===== src/rtl/ppg_pkg.sv =====
// Shared encodings and default widths for the PPG channel demultiplexer.
// The LED phase code is {led_ir, led_red}.
package ppg_pkg;

    localparam int ADC_W  = 8;
    localparam int DC_W   = 7;
    localparam int GAIN_W = 4;

    localparam logic [1:0] PH_NONE = 2'b00;
    localparam logic [1:0] PH_RED  = 2'b01;
    localparam logic [1:0] PH_IR   = 2'b10;
    localparam logic [1:0] PH_BOTH = 2'b11;

    typedef enum logic [1:0] {
        IDLE  = 2'd0,
        BLANK = 2'd1,
        ACC   = 2'd2
    } state_e;

    function automatic logic phase_is_valid(input logic [1:0] ph);
        logic ok;
        case (ph)
            PH_IR:   ok = 1'b1;
            PH_RED:  ok = 1'b1;
            default: ok = 1'b0;
        endcase
        return ok;
    endfunction

endpackage


===== src/rtl/ppg_window_acc.sv =====
// Box-car window accumulator shared by both channels. done_o/mean_o/sat_o are
// combinational and describe the window closed by the current sample.
module ppg_window_acc #(
    parameter int ADC_W    = 8,
    parameter int AVG_LOG2 = 3
) (
    input  logic                clk,
    input  logic                rst_n,
    input  logic                clr_i,
    input  logic                en_i,
    input  logic [ADC_W-1:0]    sample_i,
    output logic [AVG_LOG2-1:0] n_o,
    output logic                done_o,
    output logic [ADC_W-1:0]    mean_o,
    output logic                sat_o
);

    localparam int SUM_W = ADC_W + AVG_LOG2;
    localparam logic [AVG_LOG2-1:0] N_LAST = {AVG_LOG2{1'b1}};
    localparam logic [AVG_LOG2-1:0] N_ONE  = AVG_LOG2'(1);

    logic [SUM_W-1:0]    sum_q;
    logic [AVG_LOG2-1:0] n_q;
    logic                flag_q;
    logic [SUM_W-1:0]    sum_ext_s;
    logic                rail_s;
    logic                last_s;

    // A sample sitting on either ADC rail means the window may be clipped.
    function automatic logic is_rail(input logic [ADC_W-1:0] v);
        return (v == {ADC_W{1'b0}}) || (v == {ADC_W{1'b1}});
    endfunction

    // Window arithmetic including the sample presented this cycle.
    always_comb begin
        sum_ext_s = sum_q + {{AVG_LOG2{1'b0}}, sample_i};
        rail_s    = is_rail(sample_i);
        last_s    = en_i && (n_q == N_LAST);
    end

    assign n_o    = n_q;
    assign done_o = last_s;
    assign mean_o = sum_ext_s[SUM_W-1:AVG_LOG2];
    assign sat_o  = flag_q | rail_s;

    // Sum, sample count and saturation flag; a finished window clears itself.
    always_ff @(posedge clk or negedge rst_n) begin
        if (!rst_n) begin
            sum_q  <= {SUM_W{1'b0}};
            n_q    <= {AVG_LOG2{1'b0}};
            flag_q <= 1'b0;
        end else if (clr_i || last_s) begin
            sum_q  <= {SUM_W{1'b0}};
            n_q    <= {AVG_LOG2{1'b0}};
            flag_q <= 1'b0;
        end else if (en_i) begin
            sum_q  <= sum_ext_s;
            n_q    <= n_q + N_ONE;
            flag_q <= flag_q | rail_s;
        end else begin
            sum_q  <= sum_q;
            n_q    <= n_q;
            flag_q <= flag_q;
        end
    end

endmodule


===== src/rtl/ppg_channel_demux.sv =====
// Splits the interleaved IR/RED ADC stream, blanks analog settling after any
// LED or setting change, and emits tagged box-car averages per channel.
module ppg_channel_demux #(
    parameter int ADC_W        = ppg_pkg::ADC_W,
    parameter int DC_W         = ppg_pkg::DC_W,
    parameter int GAIN_W       = ppg_pkg::GAIN_W,
    parameter int BLANK_CYCLES = 4,
    parameter int AVG_LOG2     = 3
) (
    input  logic              clk,
    input  logic              rst_n,
    input  logic [ADC_W-1:0]  adc_i,
    input  logic              led_ir_i,
    input  logic              led_red_i,
    input  logic [DC_W-1:0]   dc_comp_i,
    input  logic [GAIN_W-1:0] pga_gain_i,
    input  logic              calib_busy_i,
    output logic [ADC_W-1:0]  ir_data_o,
    output logic              ir_valid_o,
    output logic [DC_W-1:0]   ir_dc_tag_o,
    output logic [GAIN_W-1:0] ir_gain_tag_o,
    output logic              ir_sat_o,
    output logic [ADC_W-1:0]  red_data_o,
    output logic              red_valid_o,
    output logic [DC_W-1:0]   red_dc_tag_o,
    output logic [GAIN_W-1:0] red_gain_tag_o,
    output logic              red_sat_o,
    output logic              phase_err_o,
    output logic [7:0]        abort_cnt_o
);

    import ppg_pkg::*;

    localparam int BW = (BLANK_CYCLES > 1) ? $clog2(BLANK_CYCLES) : 1;
    localparam logic [BW-1:0] BLANK_LAST = BW'(BLANK_CYCLES - 1);
    localparam logic [BW-1:0] BLANK_ONE  = BW'(1);

    state_e            state_q, state_d;
    logic [1:0]        phase_q, phase_d;
    logic [DC_W-1:0]   dc_q, dc_d;
    logic [GAIN_W-1:0] gain_q, gain_d;
    logic [BW-1:0]     blank_q, blank_d;
    logic [7:0]        abort_q, abort_d;
    logic              both_prev_q;

    logic [ADC_W-1:0]  ir_data_q, red_data_q;
    logic              ir_valid_q, red_valid_q;
    logic [DC_W-1:0]   ir_dc_q, red_dc_q;
    logic [GAIN_W-1:0] ir_gain_q, red_gain_q;
    logic              ir_sat_q, red_sat_q;
    logic              phase_err_q;

    logic [1:0]          phase_s;
    logic                stop_s;
    logic                change_s;
    logic                both_s;
    logic                acc_clr_s;
    logic                acc_en_s;
    logic                abort_s;
    logic [AVG_LOG2-1:0] acc_n_s;
    logic                acc_done_s;
    logic [ADC_W-1:0]    acc_mean_s;
    logic                acc_sat_s;

    // Input classification; stop outranks a setting change.
    always_comb begin
        phase_s  = {led_ir_i, led_red_i};
        both_s   = (phase_s == PH_BOTH);
        stop_s   = calib_busy_i || !phase_is_valid(phase_s);
        change_s = (phase_s != phase_q) || (dc_comp_i != dc_q) || (pga_gain_i != gain_q);
    end

    // Next-state logic; the accumulator is held clear unless a sample is taken.
    always_comb begin
        state_d   = state_q;
        phase_d   = phase_q;
        dc_d      = dc_q;
        gain_d    = gain_q;
        blank_d   = blank_q;
        acc_clr_s = 1'b1;
        acc_en_s  = 1'b0;
        abort_s   = 1'b0;
        case (state_q)
            IDLE: begin
                if (!stop_s) begin
                    phase_d = phase_s;
                    dc_d    = dc_comp_i;
                    gain_d  = pga_gain_i;
                    blank_d = {BW{1'b0}};
                    state_d = BLANK;
                end else begin
                    state_d = IDLE;
                end
            end
            BLANK: begin
                if (stop_s) begin
                    state_d = IDLE;
                end else if (change_s) begin
                    phase_d = phase_s;
                    dc_d    = dc_comp_i;
                    gain_d  = pga_gain_i;
                    blank_d = {BW{1'b0}};
                end else if (blank_q == BLANK_LAST) begin
                    blank_d = {BW{1'b0}};
                    state_d = ACC;
                end else begin
                    blank_d = blank_q + BLANK_ONE;
                end
            end
            ACC: begin
                if (stop_s) begin
                    state_d = IDLE;
                    abort_s = (acc_n_s != {AVG_LOG2{1'b0}});
                end else if (change_s) begin
                    phase_d = phase_s;
                    dc_d    = dc_comp_i;
                    gain_d  = pga_gain_i;
                    blank_d = {BW{1'b0}};
                    state_d = BLANK;
                    abort_s = (acc_n_s != {AVG_LOG2{1'b0}});
                end else begin
                    acc_clr_s = 1'b0;
                    acc_en_s  = 1'b1;
                end
            end
            default: begin
                state_d = IDLE;
            end
        endcase
    end

    // Saturating count of windows thrown away part-way through.
    always_comb begin
        if (abort_s && (abort_q != 8'hFF)) begin
            abort_d = abort_q + 8'd1;
        end else begin
            abort_d = abort_q;
        end
    end

    ppg_window_acc #(
        .ADC_W    (ADC_W),
        .AVG_LOG2 (AVG_LOG2)
    ) u_acc (
        .clk      (clk),
        .rst_n    (rst_n),
        .clr_i    (acc_clr_s),
        .en_i     (acc_en_s),
        .sample_i (adc_i),
        .n_o      (acc_n_s),
        .done_o   (acc_done_s),
        .mean_o   (acc_mean_s),
        .sat_o    (acc_sat_s)
    );

    // Control state, latched settings and abort counter.
    always_ff @(posedge clk or negedge rst_n) begin
        if (!rst_n) begin
            state_q     <= IDLE;
            phase_q     <= PH_NONE;
            dc_q        <= {DC_W{1'b0}};
            gain_q      <= {GAIN_W{1'b0}};
            blank_q     <= {BW{1'b0}};
            abort_q     <= 8'd0;
            both_prev_q <= 1'b0;
            phase_err_q <= 1'b0;
        end else begin
            state_q     <= state_d;
            phase_q     <= phase_d;
            dc_q        <= dc_d;
            gain_q      <= gain_d;
            blank_q     <= blank_d;
            abort_q     <= abort_d;
            both_prev_q <= both_s;
            phase_err_q <= both_s && !both_prev_q;
        end
    end

    // Steer a completed window to the latched channel; data and tags hold between strobes.
    always_ff @(posedge clk or negedge rst_n) begin
        if (!rst_n) begin
            ir_valid_q  <= 1'b0;
            ir_data_q   <= {ADC_W{1'b0}};
            ir_dc_q     <= {DC_W{1'b0}};
            ir_gain_q   <= {GAIN_W{1'b0}};
            ir_sat_q    <= 1'b0;
            red_valid_q <= 1'b0;
            red_data_q  <= {ADC_W{1'b0}};
            red_dc_q    <= {DC_W{1'b0}};
            red_gain_q  <= {GAIN_W{1'b0}};
            red_sat_q   <= 1'b0;
        end else begin
            ir_valid_q  <= acc_done_s && (phase_q == PH_IR);
            red_valid_q <= acc_done_s && (phase_q == PH_RED);
            if (acc_done_s && (phase_q == PH_IR)) begin
                ir_data_q <= acc_mean_s;
                ir_dc_q   <= dc_q;
                ir_gain_q <= gain_q;
                ir_sat_q  <= acc_sat_s;
            end else begin
                ir_data_q <= ir_data_q;
                ir_dc_q   <= ir_dc_q;
                ir_gain_q <= ir_gain_q;
                ir_sat_q  <= ir_sat_q;
            end
            if (acc_done_s && (phase_q == PH_RED)) begin
                red_data_q <= acc_mean_s;
                red_dc_q   <= dc_q;
                red_gain_q <= gain_q;
                red_sat_q  <= acc_sat_s;
            end else begin
                red_data_q <= red_data_q;
                red_dc_q   <= red_dc_q;
                red_gain_q <= red_gain_q;
                red_sat_q  <= red_sat_q;
            end
        end
    end

    assign ir_data_o      = ir_data_q;
    assign ir_valid_o     = ir_valid_q;
    assign ir_dc_tag_o    = ir_dc_q;
    assign ir_gain_tag_o  = ir_gain_q;
    assign ir_sat_o       = ir_sat_q;
    assign red_data_o     = red_data_q;
    assign red_valid_o    = red_valid_q;
    assign red_dc_tag_o   = red_dc_q;
    assign red_gain_tag_o = red_gain_q;
    assign red_sat_o      = red_sat_q;
    assign phase_err_o    = phase_err_q;
    assign abort_cnt_o    = abort_q;

endmodule


===== config.mk =====
export PLATFORM = ihp-sg13g2
export DESIGN_NAME = ppg_channel_demux
export DESIGN_NICKNAME = d
export VERILOG_FILES = /design/src/rtl/ppg_pkg.sv /design/src/rtl/ppg_window_acc.sv /design/src/rtl/ppg_channel_demux.sv
export SDC_FILE = /design/constraint.sdc
export NUM_CORES = 1
export LEC_CHECK = 0
export ABC_AREA = 1
export BUFFER_PORTS_ARGS = -buffer_cell sg13g2_buf_2
export CORE_MARGIN = 25
export CORE_UTILIZATION = 43
export DETAILED_ROUTE_END_ITERATION = 7
export PLACE_DENSITY = 0.7
export SETUP_SLACK_MARGIN = 0.5
export SYNTH_ARGS = -nofsm -noshare
export SYNTH_HDL_FRONTEND = slang
export SYNTH_SLANG_ARGS = --single-unit

===== constraint.sdc =====
create_clock -name clk -period 2.3 [get_ports clk]
set_input_delay 0.23 -clock clk [delete_from_list [all_inputs] [get_ports clk]]
set_output_delay 0.23 -clock clk [all_outputs]
set_load 0.1 [all_outputs]

==> impl_metrics.json, run 1 <==
{
  "worstSetupPathType": "reg -> reg",
  "utilization_pct": 50.9,
  "antenna_found_initial": 0,
  "num_vias": 2819,
  "area_growth_syn_to_layout_pct": 15.2,
  "routedWlPerCell_um": 24.4,
  "drive_above_1_share_pct": 23.6,
  "place_hpwl_mm": 9.95,
  "grt-ovfl-total": 0,
  "grt_pass1_wl_mm": 19.3,
  "first_pass_iters": 4,
  "vdd_ir_drop_max_mv": 5.35,
  "p_int_mw": 2.61,
  "power_leakage_nw": 532,
  "yosysWarnings": 1,
  "tns_ps": 0,
  "setup_violations": 0,
  "worst_pin_slew_ps": 324,
  "regToRegEndpoint": "red_gain_tag_o[0]",
  "finalClockSkew_ps": 3.80,
  "htreeDepth": 4,
  "violations": "max-fanout violations",
  "hold_end": "phase_q[1]",
  "nNetsFinal": 522,
  "syn_inst": 388,
  "status": "complete, but fails checks",
  "ys_ff_latch": 84,
  "die_h_um": 178,
  "drt_wl_total_mm": 12.4,
  "grt_pass1_vias": 2954,
  "drv_fanout": 1,
  "ctsRootBufferMaster": "buf_4",
  "antenna_left": 0,
  "ctsHoldBuffers": 0,
  "p_total_mw": 3.12,
  "coreArea_um2": 15900,
  "crit_required_ps": 2500,
  "finish.instance_area_um2": 8080,
  "cp_data_arrival_time_ps": 1850,
  "metal2_length_mm": 6.86,
  "cts_buffers": 17,
  "dpl_cell_area_um2": 7620,
  "cts_buffer_depth": 2,
  "combPwrFrac_pct": 5.2,
  "port_buffers": 74,
  "initial_core_util_pct": 44.2,
  "clkPwrFrac_pct": 29.5,
  "floorplan.rows": 33,
  "cp-end-kind": "flop",
  "min_path_cells": 2,
  "p_sw_share_pct": 16.2,
  "fmax_mhz": 605,
  "dp_slack_ps": 552,
  "via_per_inst": 5.55,
  "max-cap-violations": 0,
  "drt_iter0_markers": 114,
  "start_kind": "flop",
  "final.fill_count": 895,
  "well_tap_count": 0,
  "reg2regPathDepth": 13,
  "ys_seq_area_share_pct": 58.7,
  "wl_metal3_mm": 5.46,
  "grt_max_degree": 17,
  "worst-path-max-fanout": 8,
  "gp_congestion": 0.497,
  "n_antenna_cell": 0,
  "fin_crit_ps": 1650,
  "cts_tree": "done",
  "fin_crit_sh_pct": 71.9,
  "seqPwrFrac_pct": 65.2,
  "rsz0062_at_grt": "false",
  "power_density_nw_per_um2": 386,
  "holdWs_ps": 76.1,
  "reg2reg_from": "dc_q[2]",
  "synth.avg_cell_area_um2": 18.1,
  "io_pins": 75,
  "clock_sinks": 84,
  "placedCellCount": 479,
  "die-area_um2": 31600,
  "r2r_setup_slack_ps": 650,
  "instances_no_fill": 508,
  "synth_area_um2": 7010,
  "drc": 0,
  "synth_nets": 412,
  "drv_slew": 0,
  "grt_usage_pct": 5.49,
  "setup_ws_ps": 646,
  "min_from": "led_red_i",
  "wl_metal4_um": 97,
  "power.switching_mw": 0.507,
  "hold_violations": 0,
  "die_w_um": 178,
  "hold_path.class": "in -> reg",
  "cts.clk_slew.worst_paths_ps": 30,
  "clock_latency_ps": 330,
  "yosysUniqueCellTypes": 30,
  "maxSlewHeadroom_pct": 87.1
}
## flip-flops by register name (all words and copies together), names as in the netlist, 2 cells and up
register	cells
abort_cnt_o	8
gain_q	4
red_gain_tag_o	4
phase_q	2
ir_gain_tag_o	4
ir_dc_tag_o	7
blank_q	2
ir_data_o	8
u_acc.n_o	3
red_dc_tag_o	7
state_q	2
dc_q	7
red_data_o	8
u_acc.sum_q	11
## Yosys cell counts (all sizes together)
| library cell | number | area share, % |
|---|---|---|
| xor2 | 8 | 1.7 |
| nand4 | 3 | 0.47 |
| nand3 | 10 | 1.3 |
| nand2b | 5 | 0.65 |
| nor2b | 9 | 1.2 |
| xnor2 | 17 | 3.5 |
| a22oi | 3 | 0.46 |
| buf | 12 | 4.2 |
| nor2 | 40 | 4.2 |
| a21oi | 21 | 2.7 |
| or2 | 1 | 0.13 |
| mux2 | 8 | 2.2 |
| dfrbpq | 84 | 59 |
| and4 | 1 | 0.21 |
| nor3 | 2 | 0.26 |
| inv | 41 | 3.5 |
| nor4 | 4 | 0.78 |
| nand2 | 78 | 8.6 |
| o21ai | 41 | 5.3 |
## layout make-up
type / instances / area, um^2 / area share [%]
clock buffers: 17 / 392 / 4.85
flip-flops and latches: 84 / 4120 / 50.9
multi-input cells: 251 / 2360 / 29.2
clock inverters: 12 / 65.3 / 0.809
inverters: 41 / 245 / 3.03
repair buffers: 103 / 900 / 11.1
## critical path: stages (launching register included)
cell and delay (ps):
dfrbpq_1 200, inv_1 90, a22oi_1 100, nand4_1 140, nor4_2 130, nand2_2 110, nor2_2 80, nand2_2 80
nor2_2 80, nand2_2 90, buf_2 120, buf_4 100, buf_2 110, o21ai_1 90
## routing by layer
| layer | share of wire (%) | track usage (%) | up-vias |
|---|---|---|---|
| Metal5 | 0 | 0 | - |
| Metal3 | 44 | 8.80 | 26 |
| Metal2 | 55 | 13.7 | 1249 |
| Metal4 | 0.78 | 0 | 0 |
| Metal1 | - | - | 1544 |
## cell usage in the layout (no fill, tap or decap), drive strengths merged, types with 2 or more instances in the layout
master	netlist	final
nand3	10	10
a22oi	3	3
nor2b	9	9
mux2	8	8
xor2	8	8
nand4	3	3
nor4	4	4
nand2	78	78
nand2b	5	5
o21ai	41	41
buf	12	120
inv	41	53
a21oi	21	21
xnor2	17	17
dfrbpq	84	84
nor3	2	2
nor2	40	40
## timing repair
item,4_1_cts,5_1_grt
setup endpoints to repair,0,10
setup buffers,0,0
resized for setup,0,3
## power groups by stage
stage	combinational [mW]	clock (mW)	sequential [mW]
after detailed placement	0.163	0	2.06
after floorplan	0.0881	0	2.06
after global placement	0.160	0	2.05
after global routing	0.185	1.00	2.04
final	0.163	0.922	2.03
after CTS	0.164	0.945	2.03
## worst max path at each step
stage	start	endpoint	slack, ps
floorplan	abort_cnt_o[1]	abort_cnt_o[2]	790
global placement	dc_comp_i[2]	red_dc_tag_o[5]	610
detailed placement	dc_comp_i[2]	red_gain_tag_o[0]	550
CTS	dc_q[2]	red_gain_tag_o[0]	610
global route	dc_q[2]	red_dc_tag_o[6]	510
finish	dc_q[2]	red_gain_tag_o[0]	650
## cells by family after synthesis
family	share of synthesized area (%)
AOI/OAI and AO/OA	8.48
xor gates and xnor gates	5.17
buffers and inverters	7.68
DFF	58.7
muxes	2.17
and+or+nand+nor	17.8
Power figures use the tool's default switching activity.
==> run 2: changes to the inputs <==
==> constraint.sdc (replaced) <==
create_clock -name clk -period 1.7 [get_ports clk]
set_input_delay 0.17 -clock clk [delete_from_list [all_inputs] [get_ports clk]]
set_output_delay 0.17 -clock clk [all_outputs]
set_load 0.1 [all_outputs]
==> impl_metrics.json, run 2 (synthesized netlist as in run 1, its figures left out) <==
{
  "setup_violations": 0,
  "crit_required_ps": 1910,
  "first_pass_iters": 4,
  "drive_above_1_share_pct": 41.7,
  "vdd_ir_drop_max_mv": 5.46,
  "fin_crit_ps": 1580,
  "worst_pin_slew_ps": 235,
  "cts_buffer_depth": 2,
  "die_h_um": 178,
  "placedCellCount": 482,
  "max-cap-violations": 0,
  "ctsRootBufferMaster": "buf_4",
  "coreArea_um2": 15900,
  "most-common-layout-cells": "86 x buf_2, 77 x dfrbpq_1, 47 x nand2_2",
  "wl_metal3_mm": 5.64,
  "drc": 0,
  "die-area_um2": 31600,
  "final.fill_count": 803,
  "grt-ovfl-total": 0,
  "drv_fanout": 1,
  "grt_pass1_vias": 3171,
  "nNetsFinal": 575,
  "min_path_cells": 3,
  "power_leakage_nw": 476,
  "cp_data_arrival_time_ps": 1790,
  "start_kind": "flop",
  "htreeDepth": 4,
  "well_tap_count": 0,
  "cp-end-kind": "flop",
  "cts_tree": "done",
  "grt_max_degree": 17,
  "clock_latency_ps": 340,
  "n_antenna_cell": 0,
  "regToRegEndpoint": "ir_dc_tag_o[2]",
  "slowest_stage": "dfrbpq_2",
  "largest_reg_flops": 11,
  "antenna_found_initial": 0,
  "grt_usage_pct": 6.10,
  "port_buffers": 74,
  "setup_ws_ps": 118,
  "holdWs_ps": 22.8,
  "io_pins": 75,
  "instances_no_fill": 561,
  "grt_pass1_wl_mm": 21.3,
  "fin_crit_sh_pct": 93.1,
  "min_from": "pga_gain_i[2]",
  "critPathMaxStageDelay_ps": 210,
  "num_vias": 3100,
  "area_growth_syn_to_layout_pct": 35.4,
  "hold_violations": 0,
  "metal2_length_mm": 8.34,
  "routedWlPerCell_um": 25.4,
  "drt_wl_total_mm": 14.2,
  "cp_common_cell": "buf_1",
  "cts.clk_slew.worst_paths_ps": 40,
  "reg2reg_from": "dc_q[2]",
  "fmax_mhz": 632,
  "status": "complete, but fails checks",
  "reg2regPathDepth": 19,
  "floorplan.rows": 33,
  "die_w_um": 178,
  "cts_buffers": 17,
  "initial_core_util_pct": 44.2,
  "drv_slew": 0,
  "rsz0062_at_grt": "true",
  "via_per_inst": 5.53,
  "maxSlewHeadroom_pct": 90.6,
  "tns_ps": 0,
  "antenna_left": 0,
  "worstSetupPathType": "reg -> reg",
  "hold_path.class": "in -> reg",
  "r2r_setup_slack_ps": 120,
  "crit_path_cell_trace": "inv_4 -> buf_1 -> buf_2 -> buf_1 -> buf_1 -> buf_1 -> buf_1 -> buf_1 -> buf_1 -> buf_2 -> buf_1 -> buf_2 -> buf_1 -> buf_1 -> buf_1 -> buf_1 -> buf_1 -> buf_2 -> o21ai_1",
  "finalClockSkew_ps": 7.13,
  "dp_slack_ps": 103,
  "hold_end": "gain_q[2]",
  "power_density_nw_per_um2": 460,
  "violations": "max-fanout violations",
  "worst-path-max-fanout": 3,
  "clock_sinks": 84,
  "gp_congestion": 0.503,
  "wl_metal4_um": 249,
  "place_hpwl_mm": 10.3,
  "regMostFlops": "u_acc.sum_q",
  "drt_iter0_markers": 172,
  "final_common_cell": "buf_2"
}
==> run 2: cell count changes in the layout (fill, tap and decap cells not counted), moves of 7 or more <==
cell      delta
dfrbpq_2     +7
nand2_1     -36
buf_8       +14
nor2_1      -22
dfrbpq_1     -7
buf_16      +11
nand2_2     +36
a21oi_2      +8
a21oi_1      -8
buf_1       +17
nor2_2      +22
==> run 2: timing repair <==
action,CTS,global route
pin swaps,8,18
setup endpoints to repair,76,82
hold buffers,3,3
setup buffers,34,10
endpoints found under the hold margin,3,3
gates resized for setup,62,55
==> run 2: final cells by class <==
type	instances	area (um^2)	area share (%)
sequential	84	4130	43.4
multi-input combinational	251	2640	27.8
timing repair buffer	156	1990	21.0
clock buffer	17	392	4.13
inverter	41	285	3.00
clock inverter	12	65.3	0.688
==> run 2: worst max path at each step <==
stage / from / end / slack [ps] / cells after the start
5_1_grt: dc_q[2] / ir_dc_tag_o[2] / 10 / 19
4_1_cts: dc_q[2] / red_data_o[4] / 200 / 12
3_3_place_gp: dc_comp_i[2] / red_gain_tag_o[0] / 190 / 13
3_5_place_dp: dc_comp_i[2] / red_data_o[6] / 100 / 13
6_report: dc_q[2] / ir_dc_tag_o[2] / 120 / 19
2_1_floorplan: abort_cnt_o[0] / abort_cnt_o[2] / 420 / 11
==> run 2: where the power goes <==
group | switching (mW) | total, mW | internal, mW
sequential | 0.0279 | 2.76 | 2.73
combinational | 0.189 | 0.350 | 0.161
clock | 0.530 | 1.26 | 0.731
==> run 2: per-stage QoR <==
step	instance area, um^2	power (mW)	util (%)
floorplan	7200	2.90	-
global placement	7790	3.00	49.1
detailed placement	7790	3.01	49.1
CTS	9050	4.34	57.0
global route	9500	4.50	59.9
finish	9500	4.37	59.9
==> run 2: critical path, delay by kind of cell, from the launching register on <==
kind / cells / cell delay [ps]
flops: 1 / 210
buf+inv: 18 / 1140
compound gates: 1 / 90
==> run 2: metal layers <==
layer	global-route usage (%)	up-vias	part of all wire, %
Metal5	0	-	0
Metal4	0	0	1.7
Metal3	8.90	44	40
Metal2	16.4	1405	59
Metal1	-	1651	-
